The PDK used here is IHP SG13G2 with a modified .lib file: the timing, capacitance and power values were changed, while the .lef, .gds and wire RC files are unchanged. All results below are for the modified .lib, and differ from what the original PDK gives.

File: src/rtl/lock_controller.sv
// -----------------------------------------------------------------------------
// lock_controller
//
// PIN-entry door lock. A four-digit BCD PIN arrives from a keypad decoder as a
// 16-bit word with a one-cycle strobe. A correct PIN unlocks; repeated wrong
// PINs lead to a timed lockout. While unlocked, the PIN can be changed
// (enter new PIN, then confirm it). An inactivity timer relocks the door.
//
// Ports
//   clk_500Hz     in   1   sole clock, all state changes on its rising edge
//   rst           in   1   asynchronous, active-high reset
//   userPin       in  16   submitted PIN, valid only while validPin=1
//   validPin      in   1   single-cycle submit strobe
//   btn_lock      in   1   relock button level (debounced, synchronised)
//   btn_adjust    in   1   change-PIN button level (debounced, synchronised)
//   status        out  2   0=LOCKED 1=UNLOCKED 2=ADJUST 3=LOCKOUT
//   attemptsLeft  out  2   wrong submissions left before lockout
//   okPulse       out  1   one cycle: PIN accepted or new PIN committed
//   failPulse     out  1   one cycle: wrong PIN or confirmation mismatch
//   lockoutSecs   out  4   whole seconds of lockout remaining, rounded up
// -----------------------------------------------------------------------------
module lock_controller #(
    parameter logic [15:0] DEFAULT_PIN   = 16'h1234,
    parameter int          MAX_ATTEMPTS  = 3,
    parameter int          LOCKOUT_TICKS = 5000,
    parameter int          RELOCK_TICKS  = 15000
) (
    input  logic        clk_500Hz,
    input  logic        rst,
    input  logic [15:0] userPin,
    input  logic        validPin,
    input  logic        btn_lock,
    input  logic        btn_adjust,
    output logic [1:0]  status,
    output logic [1:0]  attemptsLeft,
    output logic        okPulse,
    output logic        failPulse,
    output logic [3:0]  lockoutSecs
);

    localparam logic [1:0] ATTEMPTS_INIT = 2'(MAX_ATTEMPTS);

    // The lockout timer is held as (seconds, sub-second) so that the
    // rounded-up seconds display is simply the seconds counter:
    //   timer = (sec_cnt - 1) * 500 + sub_cnt,  sub_cnt in 1..500
    localparam int         LO_SECS_I = (LOCKOUT_TICKS + 499) / 500;
    localparam logic [3:0] LO_SECS   = 4'(LO_SECS_I);
    localparam logic [8:0] LO_SUB    = 9'(LOCKOUT_TICKS - (LO_SECS_I - 1) * 500);
    localparam logic [8:0] SUB_FULL  = 9'd500;

    localparam int            RW          = $clog2(RELOCK_TICKS);
    localparam logic [RW-1:0] RELOCK_LAST = RW'(RELOCK_TICKS - 1);

    typedef enum logic [2:0] {
        S_LOCKED,
        S_UNLOCKED,
        S_ADJ_NEW,
        S_ADJ_CONFIRM,
        S_LOCKOUT
    } state_t;

    state_t        state, state_n;
    logic [15:0]   stored_pin, stored_n;
    logic [15:0]   cand_pin, cand_n;
    logic [1:0]    attempts, att_n;
    logic [3:0]    sec_cnt, sec_n;
    logic [8:0]    sub_cnt, sub_n;
    logic [RW-1:0] relock_cnt, relock_n;
    logic          lock_q, adj_q;
    logic [1:0]    status_r, status_n;
    logic          ok_r, ok_n;
    logic          fail_r, fail_n;

    logic          lock_edge, adj_edge;
    logic          any_event, timed_out;

    function automatic logic [1:0] status_of(input state_t s);
        case (s)
            S_LOCKED:      return 2'd0;
            S_UNLOCKED:    return 2'd1;
            S_ADJ_NEW:     return 2'd2;
            S_ADJ_CONFIRM: return 2'd2;
            S_LOCKOUT:     return 2'd3;
            default:       return 2'd0;
        endcase
    endfunction

    // Only a rising edge of a button acts; holding it does nothing further.
    assign lock_edge = btn_lock & ~lock_q;
    assign adj_edge  = btn_adjust & ~adj_q;
    assign any_event = validPin | lock_edge | adj_edge;
    assign timed_out = (relock_cnt == RELOCK_LAST);

    always_ff @(posedge clk_500Hz or posedge rst) begin
        if (rst) begin
            state      <= S_LOCKED;
            stored_pin <= DEFAULT_PIN;
            cand_pin   <= 16'h0000;
            attempts   <= ATTEMPTS_INIT;
            sec_cnt    <= 4'd0;
            sub_cnt    <= 9'd0;
            relock_cnt <= '0;
            lock_q     <= 1'b0;
            adj_q      <= 1'b0;
            status_r   <= 2'd0;
            ok_r       <= 1'b0;
            fail_r     <= 1'b0;
        end else begin
            state      <= state_n;
            stored_pin <= stored_n;
            cand_pin   <= cand_n;
            attempts   <= att_n;
            sec_cnt    <= sec_n;
            sub_cnt    <= sub_n;
            relock_cnt <= relock_n;
            lock_q     <= btn_lock;
            adj_q      <= btn_adjust;
            status_r   <= status_n;
            ok_r       <= ok_n;
            fail_r     <= fail_n;
        end
    end

    always_comb begin
        state_n  = state;
        stored_n = stored_pin;
        cand_n   = cand_pin;
        att_n    = attempts;
        sec_n    = sec_cnt;
        sub_n    = sub_cnt;
        relock_n = '0;
        ok_n     = 1'b0;
        fail_n   = 1'b0;

        // Inactivity timer: runs while unlocked or adjusting, any user
        // activity restarts it. Transitions below override the state.
        if (state == S_UNLOCKED || state == S_ADJ_NEW || state == S_ADJ_CONFIRM) begin
            if (any_event || timed_out) begin
                relock_n = '0;
            end else begin
                relock_n = relock_cnt + 1'b1;
            end
        end

        case (state)
            S_LOCKED: begin
                if (validPin) begin
                    if (userPin == stored_pin) begin
                        state_n = S_UNLOCKED;
                        ok_n    = 1'b1;
                        att_n   = ATTEMPTS_INIT;
                    end else if (attempts > 2'd1) begin
                        fail_n = 1'b1;
                        att_n  = attempts - 2'd1;
                    end else begin
                        state_n = S_LOCKOUT;
                        fail_n  = 1'b1;
                        att_n   = 2'd0;
                        sec_n   = LO_SECS;
                        sub_n   = LO_SUB;
                    end
                end
            end

            // Submissions are ignored here, but still restart the
            // inactivity timer.
            S_UNLOCKED: begin
                if (lock_edge) begin
                    state_n = S_LOCKED;
                end else if (adj_edge) begin
                    state_n = S_ADJ_NEW;
                end else if (!validPin && timed_out) begin
                    state_n = S_LOCKED;
                end
            end

            S_ADJ_NEW: begin
                if (lock_edge) begin
                    state_n = S_LOCKED;
                end else if (validPin) begin
                    cand_n  = userPin;
                    state_n = S_ADJ_CONFIRM;
                end else if (!adj_edge && timed_out) begin
                    state_n = S_LOCKED;
                end
            end

            S_ADJ_CONFIRM: begin
                if (lock_edge) begin
                    state_n = S_LOCKED;
                end else if (validPin) begin
                    state_n = S_UNLOCKED;
                    if (userPin == cand_pin) begin
                        stored_n = cand_pin;
                        ok_n     = 1'b1;
                    end else begin
                        fail_n = 1'b1;
                    end
                end else if (!adj_edge && timed_out) begin
                    state_n = S_LOCKED;
                end
            end

            // The last tick (timer 1 -> 0) leaves lockout, so the seconds
            // counter reaches 0 exactly as the state returns to LOCKED.
            S_LOCKOUT: begin
                if (sec_cnt == 4'd0 || (sec_cnt == 4'd1 && sub_cnt == 9'd1)) begin
                    state_n = S_LOCKED;
                    att_n   = ATTEMPTS_INIT;
                    sec_n   = 4'd0;
                    sub_n   = 9'd0;
                end else if (sub_cnt == 9'd1) begin
                    sec_n = sec_cnt - 4'd1;
                    sub_n = SUB_FULL;
                end else begin
                    sub_n = sub_cnt - 9'd1;
                end
            end

            default: begin
                state_n = S_LOCKED;
            end
        endcase

        status_n = status_of(state_n);
    end

    assign status       = status_r;
    assign attemptsLeft = attempts;
    assign okPulse      = ok_r;
    assign failPulse    = fail_r;
    assign lockoutSecs  = sec_cnt;

endmodule
File: config.mk
export PLATFORM = ihp-sg13g2
export DESIGN_NAME = lock_controller
export DESIGN_NICKNAME = d
export VERILOG_FILES = /design/src/rtl/lock_controller.sv
export SDC_FILE = /design/constraint.sdc
export NUM_CORES = 1
export LEC_CHECK = 0
export BUFFER_PORTS_ARGS = -buffer_cell sg13g2_buf_2
export CORE_MARGIN = 24
export CORE_UTILIZATION = 45
export CTS_CLUSTER_SIZE = 5
export DETAILED_ROUTE_END_ITERATION = 6
export LIB_FILES = /design/modified/sg13g2_stdcell_typ_1p20V_25C.lib
export RECOVER_POWER = 100
export SYNTH_ARGS = -nofsm -noshare
export SYNTH_HDL_FRONTEND = slang
export SYNTH_SLANG_ARGS = --single-unit
File: constraint.sdc
create_clock -name clk_500Hz -period 1.45 [get_ports clk_500Hz]
set_input_delay 0.0725 -clock clk_500Hz [delete_from_list [all_inputs] [get_ports clk_500Hz]]
set_output_delay 0.0725 -clock clk_500Hz [all_outputs]
set_load 0.05 [all_outputs]
File: ihp-sg13g2_excerpts/config.mk
# Some lines of ihp-sg13g2/config.mk
# The design's config.mk overrides what is set with ?=.
export DONT_USE_CELLS += \
sg13g2_lgcp_1 \
sg13g2_sighold \
sg13g2_slgcp_1 \
sg13g2_dfrbp_2
export IO_PLACER_V ?= Metal2
export IO_PLACER_H ?= Metal3
export MIN_ROUTING_LAYER    ?= Metal2
export MAX_ROUTING_LAYER    ?= Metal5
File: ihp-sg13g2_excerpts/tech.lef
# Some lines of ihp-sg13g2/lef/sg13g2_tech.lef
LAYER Metal1
  TYPE ROUTING ;
  DIRECTION HORIZONTAL ;
  PITCH 0.42 ;
  WIDTH 0.16 ;
END Metal1
LAYER Metal2
  TYPE ROUTING ;
  DIRECTION VERTICAL ;
  PITCH 0.48 ;
  WIDTH 0.20 ;
END Metal2
LAYER Metal3
  TYPE ROUTING ;
  DIRECTION HORIZONTAL ;
  PITCH 0.42 ;
  WIDTH 0.20 ;
END Metal3
LAYER Metal4
  TYPE ROUTING ;
  DIRECTION VERTICAL ;
  PITCH 0.48 ;
  WIDTH 0.20 ;
END Metal4
LAYER Metal5
  TYPE ROUTING ;
  DIRECTION HORIZONTAL ;
  PITCH 0.42 ;
  WIDTH 0.20 ;
END Metal5
# Some lines of ihp-sg13g2/lef/sg13g2_stdcell.lef
SITE CoreSite
  CLASS CORE ;
  SIZE 0.48 BY 3.78 ;
END CoreSite
File: ihp-sg13g2_excerpts/setRC.tcl
# Some lines of ihp-sg13g2/setRC.tcl
# Resistance in kohm and capacitance in pF, per um of wire. Final timing uses extracted values instead.
set_layer_rc -layer Metal2 -resistance 2.53519E-03 -capacitance 1.69121E-04
set_layer_rc -layer Metal3 -resistance 1.54329E-03 -capacitance 1.82832E-04
set_layer_rc -layer Metal4 -resistance 6.31424E-04 -capacitance 1.66454E-04
set_layer_rc -layer Metal5 -resistance 6.84051E-04 -capacitance 8.57431E-05
set_wire_rc -signal -resistance 2.07259E-03 -capacitance 1.73072E-04
set_wire_rc -clock -resistance 2.48603E-03 -capacitance 1.44812E-04
File: ihp-sg13g2_excerpts/modified/cells.lib
/* modified .lib: these are not the original PDK's values */
/* An excerpt, not the whole library; the values are the modified ones that the flow read. Cells:
   for some kinds of gate, the type with the most instances after synthesis of the first run. It
   also covers part of the worst setup path after synthesis of the first run. Delay tables are given
   for some arcs of that path, cut to the rows and columns near its slews and loads. Of an arc's
   conditions, only those that set its delay on the path are kept. Further tables are examples, with
   their first few index points only. Other cells, attributes and tables are omitted. */
/* /design/modified/sg13g2_stdcell_typ_1p20V_25C.lib (modified) */
library (sg13g2_stdcell_typ_1p20V_25C) {
  delay_model : table_lookup;
  capacitive_load_unit (1,pf);
  leakage_power_unit : "1pW";
  time_unit : "1ns";
  voltage_unit : "1V";
  nom_voltage : 1.2;
  power_lut_template (POWER_7x7ds1) {
    variable_1 : input_transition_time;
    variable_2 : total_output_net_capacitance;
  }
  lu_table_template (TIMING_DELAY_7x7ds1) {
    variable_1 : input_net_transition;
    variable_2 : total_output_net_capacitance;
  }
  power_lut_template (passive_POWER_7x1ds1) {
    variable_1 : input_transition_time;
  }
  cell (sg13g2_a21oi_1) {
    area : 9.072;
    cell_leakage_power : 81.2787;
    pin (Y) {
      direction : "output";
      function : "!((A1*A2)+B1)";
    }
    pin (A1) {
      direction : "input";
      capacitance : 0.00265225;
      rise_capacitance : 0.00262761;
      fall_capacitance : 0.00267689;
    }
    pin (A2) {
      direction : "input";
      capacitance : 0.00268355;
      rise_capacitance : 0.00272432;
      fall_capacitance : 0.00264278;
    }
    pin (B1) {
      direction : "input";
      capacitance : 0.0025329;
      rise_capacitance : 0.00259494;
      fall_capacitance : 0.00247086;
    }
  }
  cell (sg13g2_a22oi_1) {
    area : 10.8486;
    pin (Y) {
      direction : "output";
      function : "!((A1*A2)+(B1*B2))";
      timing () {
        related_pin : "B2";
        timing_sense : negative_unate;
        timing_type : combinational;
        when : "(A1 * !A2)";
        cell_rise (TIMING_DELAY_7x7ds1) {
          index_1 ("0.0186, 0.0966, 0.174");
          index_2 ("0.001, 0.0234");
          values ( \
            "0.0332362, 0.123279", \
            "0.0521684, 0.147324", \
            "0.0641921, 0.170251" \
          );
        }
      }
    }
    pin (A1) {
      direction : "input";
      capacitance : 0.00273118;
      rise_capacitance : 0.0027109;
      fall_capacitance : 0.00275145;
    }
    pin (A2) {
      direction : "input";
      capacitance : 0.00272421;
      rise_capacitance : 0.00276941;
      fall_capacitance : 0.00267901;
    }
    pin (B1) {
      direction : "input";
      capacitance : 0.00267333;
      rise_capacitance : 0.00279404;
      fall_capacitance : 0.00255262;
    }
    pin (B2) {
      direction : "input";
      capacitance : 0.00265354;
      rise_capacitance : 0.00270934;
      fall_capacitance : 0.00259776;
    }
  }
  cell (sg13g2_and2_1) {
    area : 9.072;
    cell_leakage_power : 68.805;
    pin (X) {
      direction : "output";
      function : "(A*B)";
      timing () {
        related_pin : "A";
        timing_sense : positive_unate;
        timing_type : combinational;
        cell_rise (TIMING_DELAY_7x7ds1) {
          index_1 ("0.0186, 0.0966, 0.174");
          index_2 ("0.001, 0.0234");
          values ( \
            "0.0358006, 0.0729443", \
            "0.0531831, 0.0908523", \
            "0.0645899, 0.102705" \
          );
        }
      }
    }
    pin (A) {
      direction : "input";
      capacitance : 0.00188149;
      rise_capacitance : 0.00188283;
      fall_capacitance : 0.00188015;
    }
    pin (B) {
      direction : "input";
      capacitance : 0.00187673;
      rise_capacitance : 0.00191623;
      fall_capacitance : 0.00183723;
    }
  }
  cell (sg13g2_buf_1) {
    area : 7.2576;
    cell_leakage_power : 56.2617;
    pin (X) {
      direction : "output";
      function : "A";
    }
    pin (A) {
      direction : "input";
      capacitance : 0.00237656;
      rise_capacitance : 0.00240737;
      fall_capacitance : 0.00234575;
    }
  }
  cell (sg13g2_buf_2) {
    area : 9.072;
    pin (X) {
      direction : "output";
      function : "A";
      timing () {
        related_pin : "A";
        timing_sense : positive_unate;
        timing_type : combinational;
        cell_rise (TIMING_DELAY_7x7ds1) {
          index_1 ("0.0186, 0.0966");
          index_2 ("0.001, 0.0468, 0.078");
          values ( \
            "0.0330803, 0.0744592, 0.100281", \
            "0.05517, 0.0971866, 0.12298" \
          );
        }
      }
    }
    pin (A) {
      direction : "input";
      capacitance : 0.00275022;
      rise_capacitance : 0.00279615;
      fall_capacitance : 0.0027043;
    }
  }
  cell (sg13g2_dfrbpq_1) {
    area : 48.9888;
    cell_leakage_power : 418.623;
    pin (Q) {
      direction : "output";
      function : "IQ";
      timing () {
        related_pin : "CLK";
        timing_sense : non_unate;
        timing_type : rising_edge;
        cell_rise (TIMING_DELAY_7x7ds1) {
          index_1 ("0.0186, 0.0966, 0.174");
          index_2 ("0.001, 0.0234");
          values ( \
            "0.115671, 0.163951", \
            "0.143473, 0.192179", \
            "0.162468, 0.211085" \
          );
        }
      }
    }
    pin (CLK) {
      direction : "input";
      capacitance : 0.00276968;
      rise_capacitance : 0.00296935;
      fall_capacitance : 0.00253673;
      internal_power () {
        rise_power (passive_POWER_7x1ds1) {
          index_1 ("0.0186, 0.0966, 0.174");
          values ( \
            "0.0119305, 0.0115133, 0.0115419" \
          );
        }
      }
    }
    pin (D) {
      direction : "input";
      capacitance : 0.00141962;
      rise_capacitance : 0.00140953;
      fall_capacitance : 0.00142972;
    }
    pin (RESET_B) {
      direction : "input";
      capacitance : 0.00508666;
      rise_capacitance : 0.00509659;
      fall_capacitance : 0.00507838;
    }
    ff (IQ,IQN) {
      clear : "RESET_B'";
      clocked_on : "CLK";
      next_state : "D";
    }
  }
  cell (sg13g2_inv_1) {
    area : 5.4432;
    cell_leakage_power : 27.0914;
    pin (Y) {
      direction : "output";
      function : "!(A)";
      timing () {
        related_pin : "A";
        timing_sense : negative_unate;
        timing_type : combinational;
        cell_rise (TIMING_DELAY_7x7ds1) {
          index_1 ("0.0186, 0.0966, 0.174");
          index_2 ("0.001, 0.0234");
          values ( \
            "0.0141896, 0.0585789", \
            "0.027485, 0.0878915", \
            "0.0341269, 0.111111" \
          );
        }
      }
    }
    pin (A) {
      direction : "input";
      capacitance : 0.00237998;
      rise_capacitance : 0.00242294;
      fall_capacitance : 0.00233704;
    }
  }
  cell (sg13g2_mux2_1) {
    area : 18.144;
    cell_leakage_power : 115.779;
    pin (X) {
      direction : "output";
      function : "(!S*A0)+(S*A1)";
      timing () {
        related_pin : "A0";
        timing_sense : positive_unate;
        timing_type : combinational;
        cell_rise (TIMING_DELAY_7x7ds1) {
          index_1 ("0.0186, 0.0966");
          index_2 ("0.001, 0.0234, 0.039");
          values ( \
            "0.0715415, 0.135491, 0.175688", \
            "0.103701, 0.167952, 0.208236" \
          );
        }
      }
      internal_power () {
        related_pin : "S";
        rise_power (POWER_7x7ds1) {
          index_1 ("0.0186, 0.0966");
          index_2 ("0.001, 0.0234, 0.039");
          values ( \
            "0.0153397, 0.015983, 0.0160294", \
            "0.0151854, 0.015796, 0.0158947" \
          );
        }
      }
    }
    pin (A0) {
      direction : "input";
      capacitance : 0.00216883;
      rise_capacitance : 0.00220195;
      fall_capacitance : 0.0021357;
    }
    pin (A1) {
      direction : "input";
      capacitance : 0.00225;
      rise_capacitance : 0.00228298;
      fall_capacitance : 0.00221701;
    }
    pin (S) {
      direction : "input";
      capacitance : 0.00393924;
      rise_capacitance : 0.00397534;
      fall_capacitance : 0.00390314;
    }
  }
  cell (sg13g2_nand2_1) {
    area : 7.2576;
    cell_leakage_power : 65.8089;
    pin (Y) {
      direction : "output";
      function : "!(A*B)";
    }
    pin (A) {
      direction : "input";
      capacitance : 0.00320338;
      rise_capacitance : 0.00324968;
      fall_capacitance : 0.00315708;
    }
    pin (B) {
      direction : "input";
      capacitance : 0.00330571;
      rise_capacitance : 0.00343659;
      fall_capacitance : 0.00317482;
    }
  }
  cell (sg13g2_nand4_1) {
    area : 10.8864;
    pin (Y) {
      direction : "output";
      function : "!(A*B*C*D)";
      timing () {
        related_pin : "D";
        timing_sense : negative_unate;
        timing_type : combinational;
        cell_fall (TIMING_DELAY_7x7ds1) {
          index_1 ("0.0186, 0.0966");
          index_2 ("0.001, 0.0234, 0.039");
          values ( \
            "0.0779789, 0.245237, 0.360433", \
            "0.102266, 0.272586, 0.388121" \
          );
        }
      }
    }
    pin (A) {
      direction : "input";
      capacitance : 0.00318684;
      rise_capacitance : 0.00322174;
      fall_capacitance : 0.00315193;
    }
    pin (B) {
      direction : "input";
      capacitance : 0.00334148;
      rise_capacitance : 0.00344875;
      fall_capacitance : 0.0032342;
    }
    pin (C) {
      direction : "input";
      capacitance : 0.00336227;
      rise_capacitance : 0.00348365;
      fall_capacitance : 0.00324089;
    }
    pin (D) {
      direction : "input";
      capacitance : 0.00332927;
      rise_capacitance : 0.00346461;
      fall_capacitance : 0.00319394;
    }
  }
  cell (sg13g2_nor2_1) {
    area : 7.2576;
    cell_leakage_power : 72.9727;
    pin (Y) {
      direction : "output";
      function : "!(A+B)";
      timing () {
        related_pin : "A";
        timing_sense : negative_unate;
        timing_type : combinational;
        cell_rise (TIMING_DELAY_7x7ds1) {
          index_1 ("0.0186, 0.0966, 0.174");
          index_2 ("0.001, 0.0234, 0.039");
          values ( \
            "0.0239103, 0.0985627, 0.149737", \
            "0.037398, 0.116303, 0.167649", \
            "0.0447268, 0.131782, 0.183783" \
          );
        }
      }
    }
    pin (A) {
      direction : "input";
      capacitance : 0.00252376;
      rise_capacitance : 0.00250011;
      fall_capacitance : 0.00254742;
    }
    pin (B) {
      direction : "input";
      capacitance : 0.00242282;
      rise_capacitance : 0.002484;
      fall_capacitance : 0.00236163;
    }
  }
  cell (sg13g2_o21ai_1) {
    area : 9.072;
    cell_leakage_power : 73.4512;
    pin (Y) {
      direction : "output";
      function : "!((A1+A2)*B1)";
      timing () {
        related_pin : "B1";
        timing_sense : negative_unate;
        timing_type : combinational;
        when : "(!A1 * A2)";
        cell_rise (TIMING_DELAY_7x7ds1) {
          index_1 ("0.0186, 0.0966");
          index_2 ("0.001, 0.0234, 0.039");
          values ( \
            "0.0149404, 0.0592019, 0.0890061", \
            "0.0284954, 0.0839359, 0.114388" \
          );
        }
      }
    }
    pin (A1) {
      direction : "input";
      capacitance : 0.00266352;
      rise_capacitance : 0.0027367;
      fall_capacitance : 0.00259035;
    }
    pin (A2) {
      direction : "input";
      capacitance : 0.00263907;
      rise_capacitance : 0.00278676;
      fall_capacitance : 0.00249139;
    }
    pin (B1) {
      direction : "input";
      capacitance : 0.00253561;
      rise_capacitance : 0.0026067;
      fall_capacitance : 0.00246452;
    }
  }
  cell (sg13g2_or2_1) {
    area : 9.072;
    cell_leakage_power : 89.6181;
    pin (X) {
      direction : "output";
      function : "(A+B)";
    }
    pin (A) {
      direction : "input";
      capacitance : 0.00244406;
      rise_capacitance : 0.00243471;
      fall_capacitance : 0.00245341;
    }
    pin (B) {
      direction : "input";
      capacitance : 0.00227415;
      rise_capacitance : 0.00232547;
      fall_capacitance : 0.00222282;
    }
  }
  cell (sg13g2_or4_1) {
    area : 14.5152;
    pin (X) {
      direction : "output";
      function : "(A+B+C+D)";
      timing () {
        related_pin : "A";
        timing_sense : positive_unate;
        timing_type : combinational;
        cell_fall (TIMING_DELAY_7x7ds1) {
          index_1 ("0.0186, 0.0966, 0.174");
          index_2 ("0.001, 0.0234");
          values ( \
            "0.162103, 0.237764", \
            "0.184884, 0.260527", \
            "0.201317, 0.277505" \
          );
        }
      }
    }
    pin (A) {
      direction : "input";
      capacitance : 0.00256197;
      rise_capacitance : 0.00257501;
      fall_capacitance : 0.00254893;
    }
    pin (B) {
      direction : "input";
      capacitance : 0.00247218;
      rise_capacitance : 0.00250693;
      fall_capacitance : 0.00243744;
    }
    pin (C) {
      direction : "input";
      capacitance : 0.00243975;
      rise_capacitance : 0.00249022;
      fall_capacitance : 0.00238929;
    }
    pin (D) {
      direction : "input";
      capacitance : 0.00235847;
      rise_capacitance : 0.0024617;
      fall_capacitance : 0.00225523;
    }
  }
  cell (sg13g2_xnor2_1) {
    area : 14.5152;
    cell_leakage_power : 128.546;
    pin (Y) {
      direction : "output";
      function : "!(A^B)";
      internal_power () {
        related_pin : "B";
        rise_power (POWER_7x7ds1) {
          index_1 ("0.0186, 0.0966");
          index_2 ("0.001, 0.0234");
          values ( \
            "0.0101024, 0.0100604", \
            "0.00967419, 0.0098744" \
          );
        }
      }
    }
    pin (A) {
      direction : "input";
      capacitance : 0.00545314;
      rise_capacitance : 0.00548533;
      fall_capacitance : 0.00542094;
    }
    pin (B) {
      direction : "input";
      capacitance : 0.00493566;
      rise_capacitance : 0.00495632;
      fall_capacitance : 0.004915;
    }
  }
  cell (sg13g2_xor2_1) {
    area : 14.5152;
    pin (X) {
      direction : "output";
      function : "(A^B)";
      timing () {
        related_pin : "A";
        timing_sense : positive_unate;
        timing_type : combinational;
        when : "!B";
        cell_rise (TIMING_DELAY_7x7ds1) {
          index_1 ("0.0186, 0.0966, 0.174");
          index_2 ("0.001, 0.0234");
          values ( \
            "0.0538765, 0.15423", \
            "0.0815265, 0.181372", \
            "0.100209, 0.19958" \
          );
        }
      }
    }
    pin (A) {
      direction : "input";
      capacitance : 0.00557291;
      rise_capacitance : 0.00563924;
      fall_capacitance : 0.00550657;
    }
    pin (B) {
      direction : "input";
      capacitance : 0.00498154;
      rise_capacitance : 0.00506027;
      fall_capacitance : 0.00490282;
    }
  }
}
(results with the modified .lib)
## Word level (Yosys, flattened, before mapping)

Index checks and enable logic that the tools add are counted.

- Add/sub/neg operators: 4
- Multiply operators: 0
- Divide/modulo/power cells: 0
- $lt $le $gt $ge: 1
- Equal/unequal tests: 18
- Shift operators: 0
- Multiplexer cells: 45
- Bitwise logic cells: 7
- Reductions and logical operators: 18

Operators by type and width:

| kind | count |
|---|---|
| $mux 9 | 5 |
| $mux 3 | 12 |
| $eq 16x16->1 | 2 |
| $mux 14 | 2 |
| $mux 4 | 5 |
| $pmux 9 s2 | 1 |
| $pmux 3 s5 | 1 |
| $add 14x1->14 const B | 1 |
| $eq 14x14->1 const B | 1 |
| $eq 3x2->1 const B | 4 |
| $mux 1 | 10 |
| $eq 9x1->1 const B | 1 |
| $sub 9x1->9 const B | 1 |
| $mux 2 | 4 |
| $ne 2x2->1 const B | 4 |
| $pmux 4 s2 | 1 |
| $reduce_and 4->1 | 2 |
| $eq 3x1->1 const B | 2 |
| $eq 3x3->1 const B | 2 |
| $pmux 2 s3 | 1 |
| $reduce_and 3->1 | 2 |
| $reduce_and 5->1 | 1 |
| $eq 4x1->1 const B | 1 |
| $logic_not 4->1 | 1 |
| 15 further kinds | 26 |

- Bits in registers: 70
- Bits in latches: 0
- Memory bits (writable): 0
- Memory bits (read-only): 0
- Bits of input ports: 21
- Word-level logic and storage cells: 105
- Memories kept: 0

## Logic depth before layout (Yosys ltp)

Gate-level depths: netlist of the first run.

- Word-level depth: 11
- Gate-level depth with buffers: 8
- Gate-level depth less buffers: 7

## Worst setup path after synthesis of the first run

No wires, ideal clock.

- Kind: register -> register
- From: register stored_pin[4]
- To: register sub_cnt[0]
- Library setup time: 89 ps
- Arrival: 762 ps
- Required time: 1,361 ps
- Slack: 599 ps
- Stages on the path, launching flop included: 8
- Path buffers: 1
- Cells stage by stage: dfrbpq_1 -> xor2_1 -> nand4_1 -> or4_1 -> a22oi_1 -> buf_2 -> nand2_1 -> o21ai_1

- Longest elaborated chain between the ends: 3

RTL lines:

| element | RTL line | RTL |
|---|---|---|
| start, declared | 63 | `logic [15:0] stored_pin, stored_n;` |
| start signal, assigned | 110 | `stored_pin <= stored_n;` |
| $eq 16x16->1 | 148 | `if (userPin == stored_pin) begin` |
| $ne 2x2->1 (no line) | - |  |
| $reduce_and 4->1 (no line) | - |  |
| end signal, assigned | 114 | `sub_cnt <= sub_n;` |
| end, declared | 67 | `logic [8:0] sub_cnt, sub_n;` |

Every way passes these cells.
A chain may end at the register's enable or synchronous reset.

## Worst setup path after layout of the first run

- From: register cand_pin[0]
- To: register stored_pin[1]

- Longest elaborated chain between the ends: 2

RTL lines:

| element | RTL line | RTL |
|---|---|---|
| start, declared | 64 | `logic [15:0] cand_pin, cand_n;` |
| start signal, assigned | 111 | `cand_pin <= cand_n;` |
| $eq 16x16->1 | 193 | `if (userPin == cand_pin) begin` |
| $reduce_and 4->1 (no line) | - |  |

Every way passes these cells.

## The excerpt's cells in the synthesized netlist of the first run

Cells by type:

| library cell | count | total area (um^2) |
|---|---|---|
| dfrbpq_1 | 70 | 3,429.2 |
| xnor2_1 | 32 | 464.5 |
| nand2_1 | 30 | 217.7 |
| nor2_1 | 28 | 203.2 |
| mux2_1 | 26 | 471.7 |
| o21ai_1 | 25 | 226.8 |
| nand4_1 | 17 | 185.1 |
| inv_1 | 16 | 87.1 |
| xor2_1 | 13 | 188.7 |
| a21oi_1 | 13 | 117.9 |
| and2_1 | 4 | 36.3 |
| buf_1 | 4 | 29.0 |
| buf_2 | 3 | 27.2 |
| or2_1 | 3 | 27.2 |
| a22oi_1 | 2 | 21.7 |
| or4_1 | 1 | 14.5 |
| types not in the excerpt (13) | 42 | 455.4 |
| total | 329 | 6,203.4 |

## Cell delays on the worst setup path before layout of the first run

No wires, ideal clock.

- Kind: register -> register
- Launch clock arrival: 0.0000 ns

Arcs:

| library cell | pins | transitions | input transition (ns) | fanout | load (pF) | arc delay (ns) | arrival at the output (ns) |
|---|---|---|---|---|---|---|---|
| dfrbpq_1 | CLK to Q | rise to rise | 0.0000 | 2 | 0.0089 | 0.1260 | 0.1260 |
| xor2_1 | A to X | rise to rise | 0.0351 | 1 | 0.0035 | 0.0708 | 0.1968 |
| nand4_1 | D to Y | rise to fall | 0.0434 | 2 | 0.0051 | 0.1162 | 0.3130 |
| or4_1 | A to X | fall to fall | 0.0905 | 5 | 0.0172 | 0.2380 | 0.5509 |
| a22oi_1 | B2 to Y | fall to rise | 0.0762 | 3 | 0.0079 | 0.0761 | 0.6271 |
| buf_2 | A to X | rise to rise | 0.0712 | 10 | 0.0272 | 0.0719 | 0.6990 |
| nand2_1 | B to Y | rise to fall | 0.0397 | 1 | 0.0025 | 0.0451 | 0.7441 |
| o21ai_1 | B1 to Y | fall to rise | 0.0330 | 1 | 0.0014 | 0.0183 | 0.7624 |

- Arrival: 0.7624 ns
- Required time: 1.3615 ns
- Slack: 0.5991 ns

(results with the modified .lib)
==> results of run 1 <==
==> state kept, by name, summed over array words and instances (netlist names) <==
name / flops
sub_cnt: 9
okPulse: 1
cand_pin: 16
status: 2
failPulse: 1
relock_cnt: 14
lock_q: 1
attemptsLeft: 2
state: 3
lockoutSecs: 4
adj_q: 1
stored_pin: 16
==> cells in the mapped netlist <==
library cell	number	area share [%]
or4_1	1	0.23
nand2b_2	1	0.23
a21o_1	4	0.82
buf_1	4	0.47
or2_1	3	0.44
inv_2	1	0.12
a22oi_1	2	0.35
a21oi_2	3	0.70
nand4_1	17	3.0
inv_1	16	1.4
xor2_1	13	3.0
and3_1	3	0.61
nand2b_1	4	0.58
nor4_1	3	0.53
nand2_1	30	3.5
mux2_1	26	7.6
nor2_1	28	3.3
and2_1	4	0.58
a221oi_1	1	0.23
xnor2_1	32	7.5
buf_2	3	0.44
and4_1	2	0.47
a21oi_1	13	1.9
nor2b_1	5	0.73
o21ai_1	25	3.7
nand3_1	7	1.0
nor3_2	1	0.26
nor3_1	7	1.0
dfrbpq_1	70	55
==> power breakdown <==
part           total [mW]  internal (mW)  switching, mW
sequential           3.10           3.02         0.0880
clock                1.87           1.33          0.545
combinational       0.414          0.193          0.221
total                5.39           4.54          0.854
==> layout by cell type (no fill, tap or decap) <==
cell and n:
or2_1 3, xor2_1 13, nor2_1 28, a22oi_1 2
nand4_1 17, or4_1 1, nand2b_1 4, buf_2 28
a21oi_2 1, nor2b_1 5, and2_1 4, and4_1 2
and3_1 3, o21ai_1 25, nand3_1 7, xnor2_1 32
nand2_1 30, a21oi_1 15, mux2_1 26, inv_1 17
a221oi_1 1, a21o_1 4, nor3_2 1, nor4_1 3
dfrbpq_1 70, buf_4 1, buf_8 16, nor3_1 7
buf_1 28, nand2b_2 1, dlygate4sd3_1 5
==> cells by family (layout without fill, tap and decap cells) <==
kind of cell	after synthesis	count (layout)	share of synthesized area, %
muxes	26	26	7.60
AOI/OAI and AO/OA	48	48	7.66
buffers and inverters	24	95	2.43
xor gates and xnor gates	45	45	10.5
DFF	70	70	55.3
and+or+nand+nor	116	116	16.5
==> per-layer routing <==
metal,wire length [µm],global-route usage (%)
Metal5,6,0
Metal4,107,0.0841
Metal3,4740,8.86
Metal2,5120,13.5
==> through the flow <==
| stage | cell area (µm²) | utilization [%] | setup WS [ns] | hold WS (ns) | std cells |
|---|---|---|---|---|---|
| floorplan | 6200 | - | 0.423 | 0.0964 | 329 |
| global placement | 6540 | 49.2 | 0.351 | 0.134 | 368 |
| detailed placement | 6540 | 49.2 | 0.346 | 0.134 | 368 |
| CTS | 7100 | 53.5 | 0.340 | 0.0344 | 400 |
| global route | 7070 | 53.2 | 0.231 | 0.0309 | 400 |
| finish | 7070 | 53.2 | 0.360 | 0.0455 | 400 |
==> how the worst min path moves through the flow <==
stage                         endpoint  cells past startpoint
after detailed placement        lock_q                      1
after CTS                 cand_pin[10]                      2
after global routing       cand_pin[9]                      2
after global placement           adj_q                      1
after floorplan                  adj_q                      0
final                     cand_pin[11]                      2
==> timing repair <==
| item | in CTS | in global routing |
|---|---|---|
| hold buffers | 5 | 0 |
| setup buffers | 0 | 0 |
| hold endpoints to repair | 5 | 0 |
==> worst max-delay path, stage by stage, from the launching register on <==
cell and delay (ns):
dfrbpq_1 0.14, xnor2_1 0.08, nand4_1 0.13, nor4_1 0.14, nand2b_1 0.23, buf_1 0.13, mux2_1 0.14
==> area by class of cell <==
type | instances | area share [%]
repair buffers | 51 | 6.34
inverters | 17 | 1.31
multi-input cells | 235 | 37.0
clock buffers | 27 | 6.83
flip-flops and latches | 70 | 48.5
==> impl_metrics.csv, run 1 <==
group,metric,value,unit
setup_path,cp.required,1.55,ns
setup_path,timing.rr.end,"stored_pin[1]",
floorplanning,dieWidth,165,µm
timing,rsz0062_at_grt,"no",
floorplanning,fp.dieH,165,µm
setup_path,reg2reg_from,"cand_pin[0]",
placed_design,gp_congestion,0.474,
clock_tree,clock_latency,0.19,ns
synth,synth_cell_types,29,
setup_path,start_kind,"flop",
drt,first_iter_violations,132,
job,maxCapViolCount,0,
grt,grt_use_total,5.47,%
finish,fin_nets,413,
setup_path,critPathCapture,"stored_pin[1]",
grt,grt_pass1_wl,16600,µm
timing,drv_fanout,1,
floorplanning,row_count,30,
outcome,status,"finished with violations",
setup_path,crit_start,"cand_pin[0]",
timing,finalCriticalPeriod,1.09,ns
setup_path,critical_path_peak_fanout,8,
timing,report.final.slew_viol_count,0,
worst_hold_path,hp-class,"primary input to flop",
synth,mappedNetlistNets,350,
synth,synthCells,329,
timing,fin_crit_sh,75.2,%
floorplanning,io-pin-count,31,
setup_path,cp.arrival,1.19,ns
drt,drc,0,
clock_tree,root_buffer,"buf_4",
clock_tree,cts_buffers,17,
synth,yosys_warnings,1,
synth,ys_seq_elements,70,
power,vdd.ir_drop.worst,7.93,mV
setup_path,critPathCaptureType,"flop",
floorplanning,start_util,46.7,%
placed_design,portBuffers,30,
finish,nFillCells,736,
outcome,violations,"max-fanout violations",
clock_tree,cts_buffer_depth,2,
floorplanning,die_area,0.0274,mm²
finish,drive_gt1_share,12.0,%
clock_tree,cts.sinks,70,
drt,viasPerCell,6.29,
timing,relSlewSlack,85.9,%
clock_tree,path_clk_slew,0.02,ns
power,power-per-cell-area,763,mW/mm²
finish,seq_area,0.00343,mm²
grt,grt_max_degree,17,
floorplanning,n_tap_cell,0,
drt,wl_per_cell,24.9,µm
timing,final_hold_viol_count,0,
worst_hold_path,hp-start,"userPin[11]",
setup_path,r2r.worst_path.cells,6,
finish,multiInputGateArea,0.00261,mm²
finish,syn_to_final_growth,13.9,%
drt,via_count,2515,
synth,syn_avg_cell_area,18.9,µm²
power,power.total,5.39,mW
drt,drt_first_pass_iters,4,
drt,antenna_left,0,
timing,final.setup.tns,0,ns
timing,setup_viol,0,
floorplanning,core,0.0133,mm²
clock_tree,cts_tree,"built",
setup_path,r2r_setup_slack,0.36,ns
timing,skew,0.00328,ns
power,p_leak,199,nW
placed_design,dp_hpwl,7510,µm
grt,grt_pass1_vias,2660,
synth,synth_area,0.00620,mm²
drt,finalWirelength,9970,µm
timing,tightest_slew,0.353,ns
clock_tree,cts.htree.levels,4,
synth,synth-seq-area-share,55.3,%
grt,antenna_found_initial,0,
grt,grt_overflow,0,
finish,antennaDiodeCount,0,
setup_path,critPathKind,"flop to flop",
timing,fmax,0.917,GHz
clock_tree,post_cts_resized,0,
Note: power is estimated with default switching activity, not from simulation.
==> run 2, diff against run 1 <==
ABC_AREA = 1   (was not set)
PLACE_DENSITY = 0.67   (was not set)
clock period = 0.9 ns   (was 1.45 ns; I/O delays follow)
(results with the modified .lib)
==> run 2 against run 1 <==
  * The flow still finishes with violations (max-fanout violations)
  * First-iteration DRC count down 14%
  * Core utilization up 1.5 points
  * Clock-buffer cell count unchanged
  * Design area up 9.8%
  * Combinational power rose to 5.7 times the previous value
  * Power up 110%
  * Global-route usage up 0.16 points
  * Sequential cell count unchanged
  * Via count up 20%
  * Worst hold slack worse by 0.020 ns
  * Fmax up 30%
  * Largest cell class unchanged
  * Largest power group unchanged
==> impl_metrics.csv, run 2 <==
group,metric,value,unit
synth,synth-seq-area-share,52.0,%
outcome,status,"finished with violations",
timing,drv_fanout,1,
drt,wl_metal4,149,µm
setup_path,critPathCapture,"stored_pin[11]",
timing,finalCriticalPeriod,0.839,ns
synth,yosys-top-cells-count,"110 x nor2_1, 84 x inv_1, 70 x dfrbpq_1",
timing,final.setup.tns,0,ns
drt,antenna_left,0,
floorplanning,io-pin-count,31,
floorplanning,start_util,46.5,%
synth,synth_cell_types,24,
synth,synth_area,0.00659,mm²
grt,grt_max_degree,17,
placed_design,dpl.cell_count,491,
grt,grt_use_total,5.64,%
floorplanning,dieWidth,169,µm
power,internal_power,8.88,mW
floorplanning,n_tap_cell,0,
drt,drt_first_pass_iters,4,
synth,ys_seq_elements,70,
synth,ys.flop_type,"dfrbpq_1",
synth,netlist_top_cells_area,"dfrbpq_1 52%, nor2_1 12%, inv_1 6.9%",
setup_path,start_kind,"flop",
finish,final_common_cell,"nor2_1",
clock_tree,cts_buffers,17,
drt,drc,0,
setup_path,r2r_setup_slack,0.06,ns
clock_tree,path_clk_slew,0.02,ns
finish,fin_nets,554,
setup_path,critPathKind,"flop to flop",
setup_path,r2r.worst_path.cells,8,
timing,relSlewSlack,93.7,%
synth,synth_top_area_cell,"dfrbpq_1",
drt,viasPerCell,5.60,
placed_design,portBuffers,30,
setup_path,critical_path_peak_fanout,6,
grt,antenna_found_initial,0,
synth,syn_avg_cell_area,14.8,µm²
drt,wl_per_cell,20.4,µm
setup_path,critPathCaptureType,"flop",
timing,tightest_slew,0.157,ns
timing,report.final.slew_viol_count,0,
power,pwr-share-clk,26.7,%
power,power-per-cell-area,1460,mW/mm²
placed_design,dp_hpwl,8460,µm
synth,mappedNetlistNets,466,
timing,final_hold_viol_count,0,
clock_tree,cts.htree.levels,4,
finish,layout_common_cells,"109 x nor2_1, 82 x inv_1, 69 x dfrbpq_1",
power,p_comb_share,20.9,%
timing,setup_viol,0,
setup_path,cp.required,1.00,ns
grt,grt_overflow,0,
clock_tree,root_buffer,"buf_4",
finish,reg_top3,"cand_pin x16, stored_pin x16, relock_cnt x14",
drt,metal3_length,4890,µm
drt,via_count,3029,
floorplanning,row_count,31,
floorplanning,core,0.0142,mm²
finish,drive_gt1_share,11.1,%
clock_tree,cts_tree,"built",
outcome,violations,"max-fanout violations",
finish,fin_util,54.7,%
timing,rsz0062_at_grt,"no",
setup_path,reg2reg_from,"cand_pin[13]",
power,vdd.ir_drop.worst,22.1,mV
finish,seq_area,0.00343,mm²
placed_design,pre_cts_slack,0.0540,ns
timing,skew,0.00273,ns
finish,nFillCells,785,
drt,first_iter_violations,114,
clock_tree,cts_buffer_depth,2,
floorplanning,die_area,0.0286,mm²
synth,yosys_warnings,1,
power,p_leak,210,nW
placed_design,gp_congestion,0.478,
drt,wl_metal2,6020,µm
synth,synth_top_area_share,52.0,%
power,power.net_switching,2.44,mW
clock_tree,cts.sinks,70,
floorplanning,fp.dieH,169,µm
power,seqPwrFrac,52.5,%
power,swShare,21.5,%
grt,grt_pass1_vias,3243,
finish,antennaDiodeCount,0,
job,maxCapViolCount,0,
setup_path,cp.arrival,0.94,ns
timing,timing.final.ws_setup,0.0608,ns
finish,multiInputGateArea,0.00265,mm²
synth,yosys.cell_count.top_type,"nor2_1",
synth,synthCells,445,
timing,fmax,1.19,GHz
setup_path,timing.rr.end,"stored_pin[11]",
worst_hold_path,hp-class,"primary input to flop",
finish,finalNonFillerCells,541,
clock_tree,clock_latency,0.19,ns
finish,syn_to_final_growth,17.7,%
grt,grt_pass1_wl,18600,µm
timing,fin_crit_sh,93.2,%
setup_path,crit_start,"cand_pin[13]",
drt,finalWirelength,11100,µm
run 2: cell families after synthesis:
family,after synthesis,synth area share [%]
buf+inv,91,7.79
simple gates,195,25.1
compound gates,59,8.34
mux,2,0.551
xor+xnor,28,6.17
flops,70,52.0
run 2: timing repair:
item                       CTS  global route
hold endpoints to repair    16             0
setup endpoints to repair    0            20
hold buffers                16             0
gates resized for setup      0             5
setup buffers                0             7
run 2: worst min-delay path by stage:
stage	start	to	slack (ns)	depth (start not counted)
6_report	userPin[5]	cand_pin[5]	0.03	2
2_1_floorplan	btn_adjust	adj_q	0.07	0
4_1_cts	rst	cand_pin[1]	0.01	2
5_1_grt	userPin[4]	cand_pin[4]	0.02	2
3_3_place_gp	btn_lock	lock_q	0.11	1
3_5_place_dp	btn_adjust	adj_q	0.11	1
run 2: layer usage:
| metal | share of wire [%] | track usage [%] | vias to the layer above |
|---|---|---|---|
| Metal1 | - | - | 1651 |
| Metal2 | 54 | 13.9 | 1352 |
| Metal3 | 44 | 9.14 | 26 |
| Metal4 | 1.3 | 0 | 0 |
| Metal5 | 0 | 0 | - |
run 2: per-stage QoR:
stage / total power [mW] / cell area (µm²) / hold slack [ns]
floorplan: 7.65 / 6590 / 0.0689
global placement: 8.26 / 6980 / 0.106
detailed placement: 8.30 / 6980 / 0.108
CTS: 11.4 / 7720 / 0.0137
global route: 11.9 / 7760 / 0.0227
finish: 11.3 / 7760 / 0.0258
run 2: critical path, cell delays in order, from the launching register on:
cell      delay, ns
dfrbpq_1       0.13
xor2_1         0.08
nor4_2         0.11
nand4_1        0.14
nor3_2         0.11
buf_1          0.06
buf_1          0.07
nor2_1         0.02
a21oi_1        0.04
run 2: power by group through the flow:
stage / logic, mW / clock network [mW] / registers [mW]
2_1_floorplan: 1.59 / 0 / 6.06
3_3_place_gp: 2.31 / 0 / 5.95
3_5_place_dp: 2.34 / 0 / 5.96
4_1_cts: 2.41 / 3.06 / 5.94
5_1_grt: 2.67 / 3.20 / 6.02
6_report: 2.36 / 3.02 / 5.94
run 2: area by class of cell:
cell class	instances	share of cell area [%]
timing repair buffer	76	9.42
sequential	70	44.2
multi-input combinational	284	34.2
inverter	84	5.94
clock buffer	27	6.22
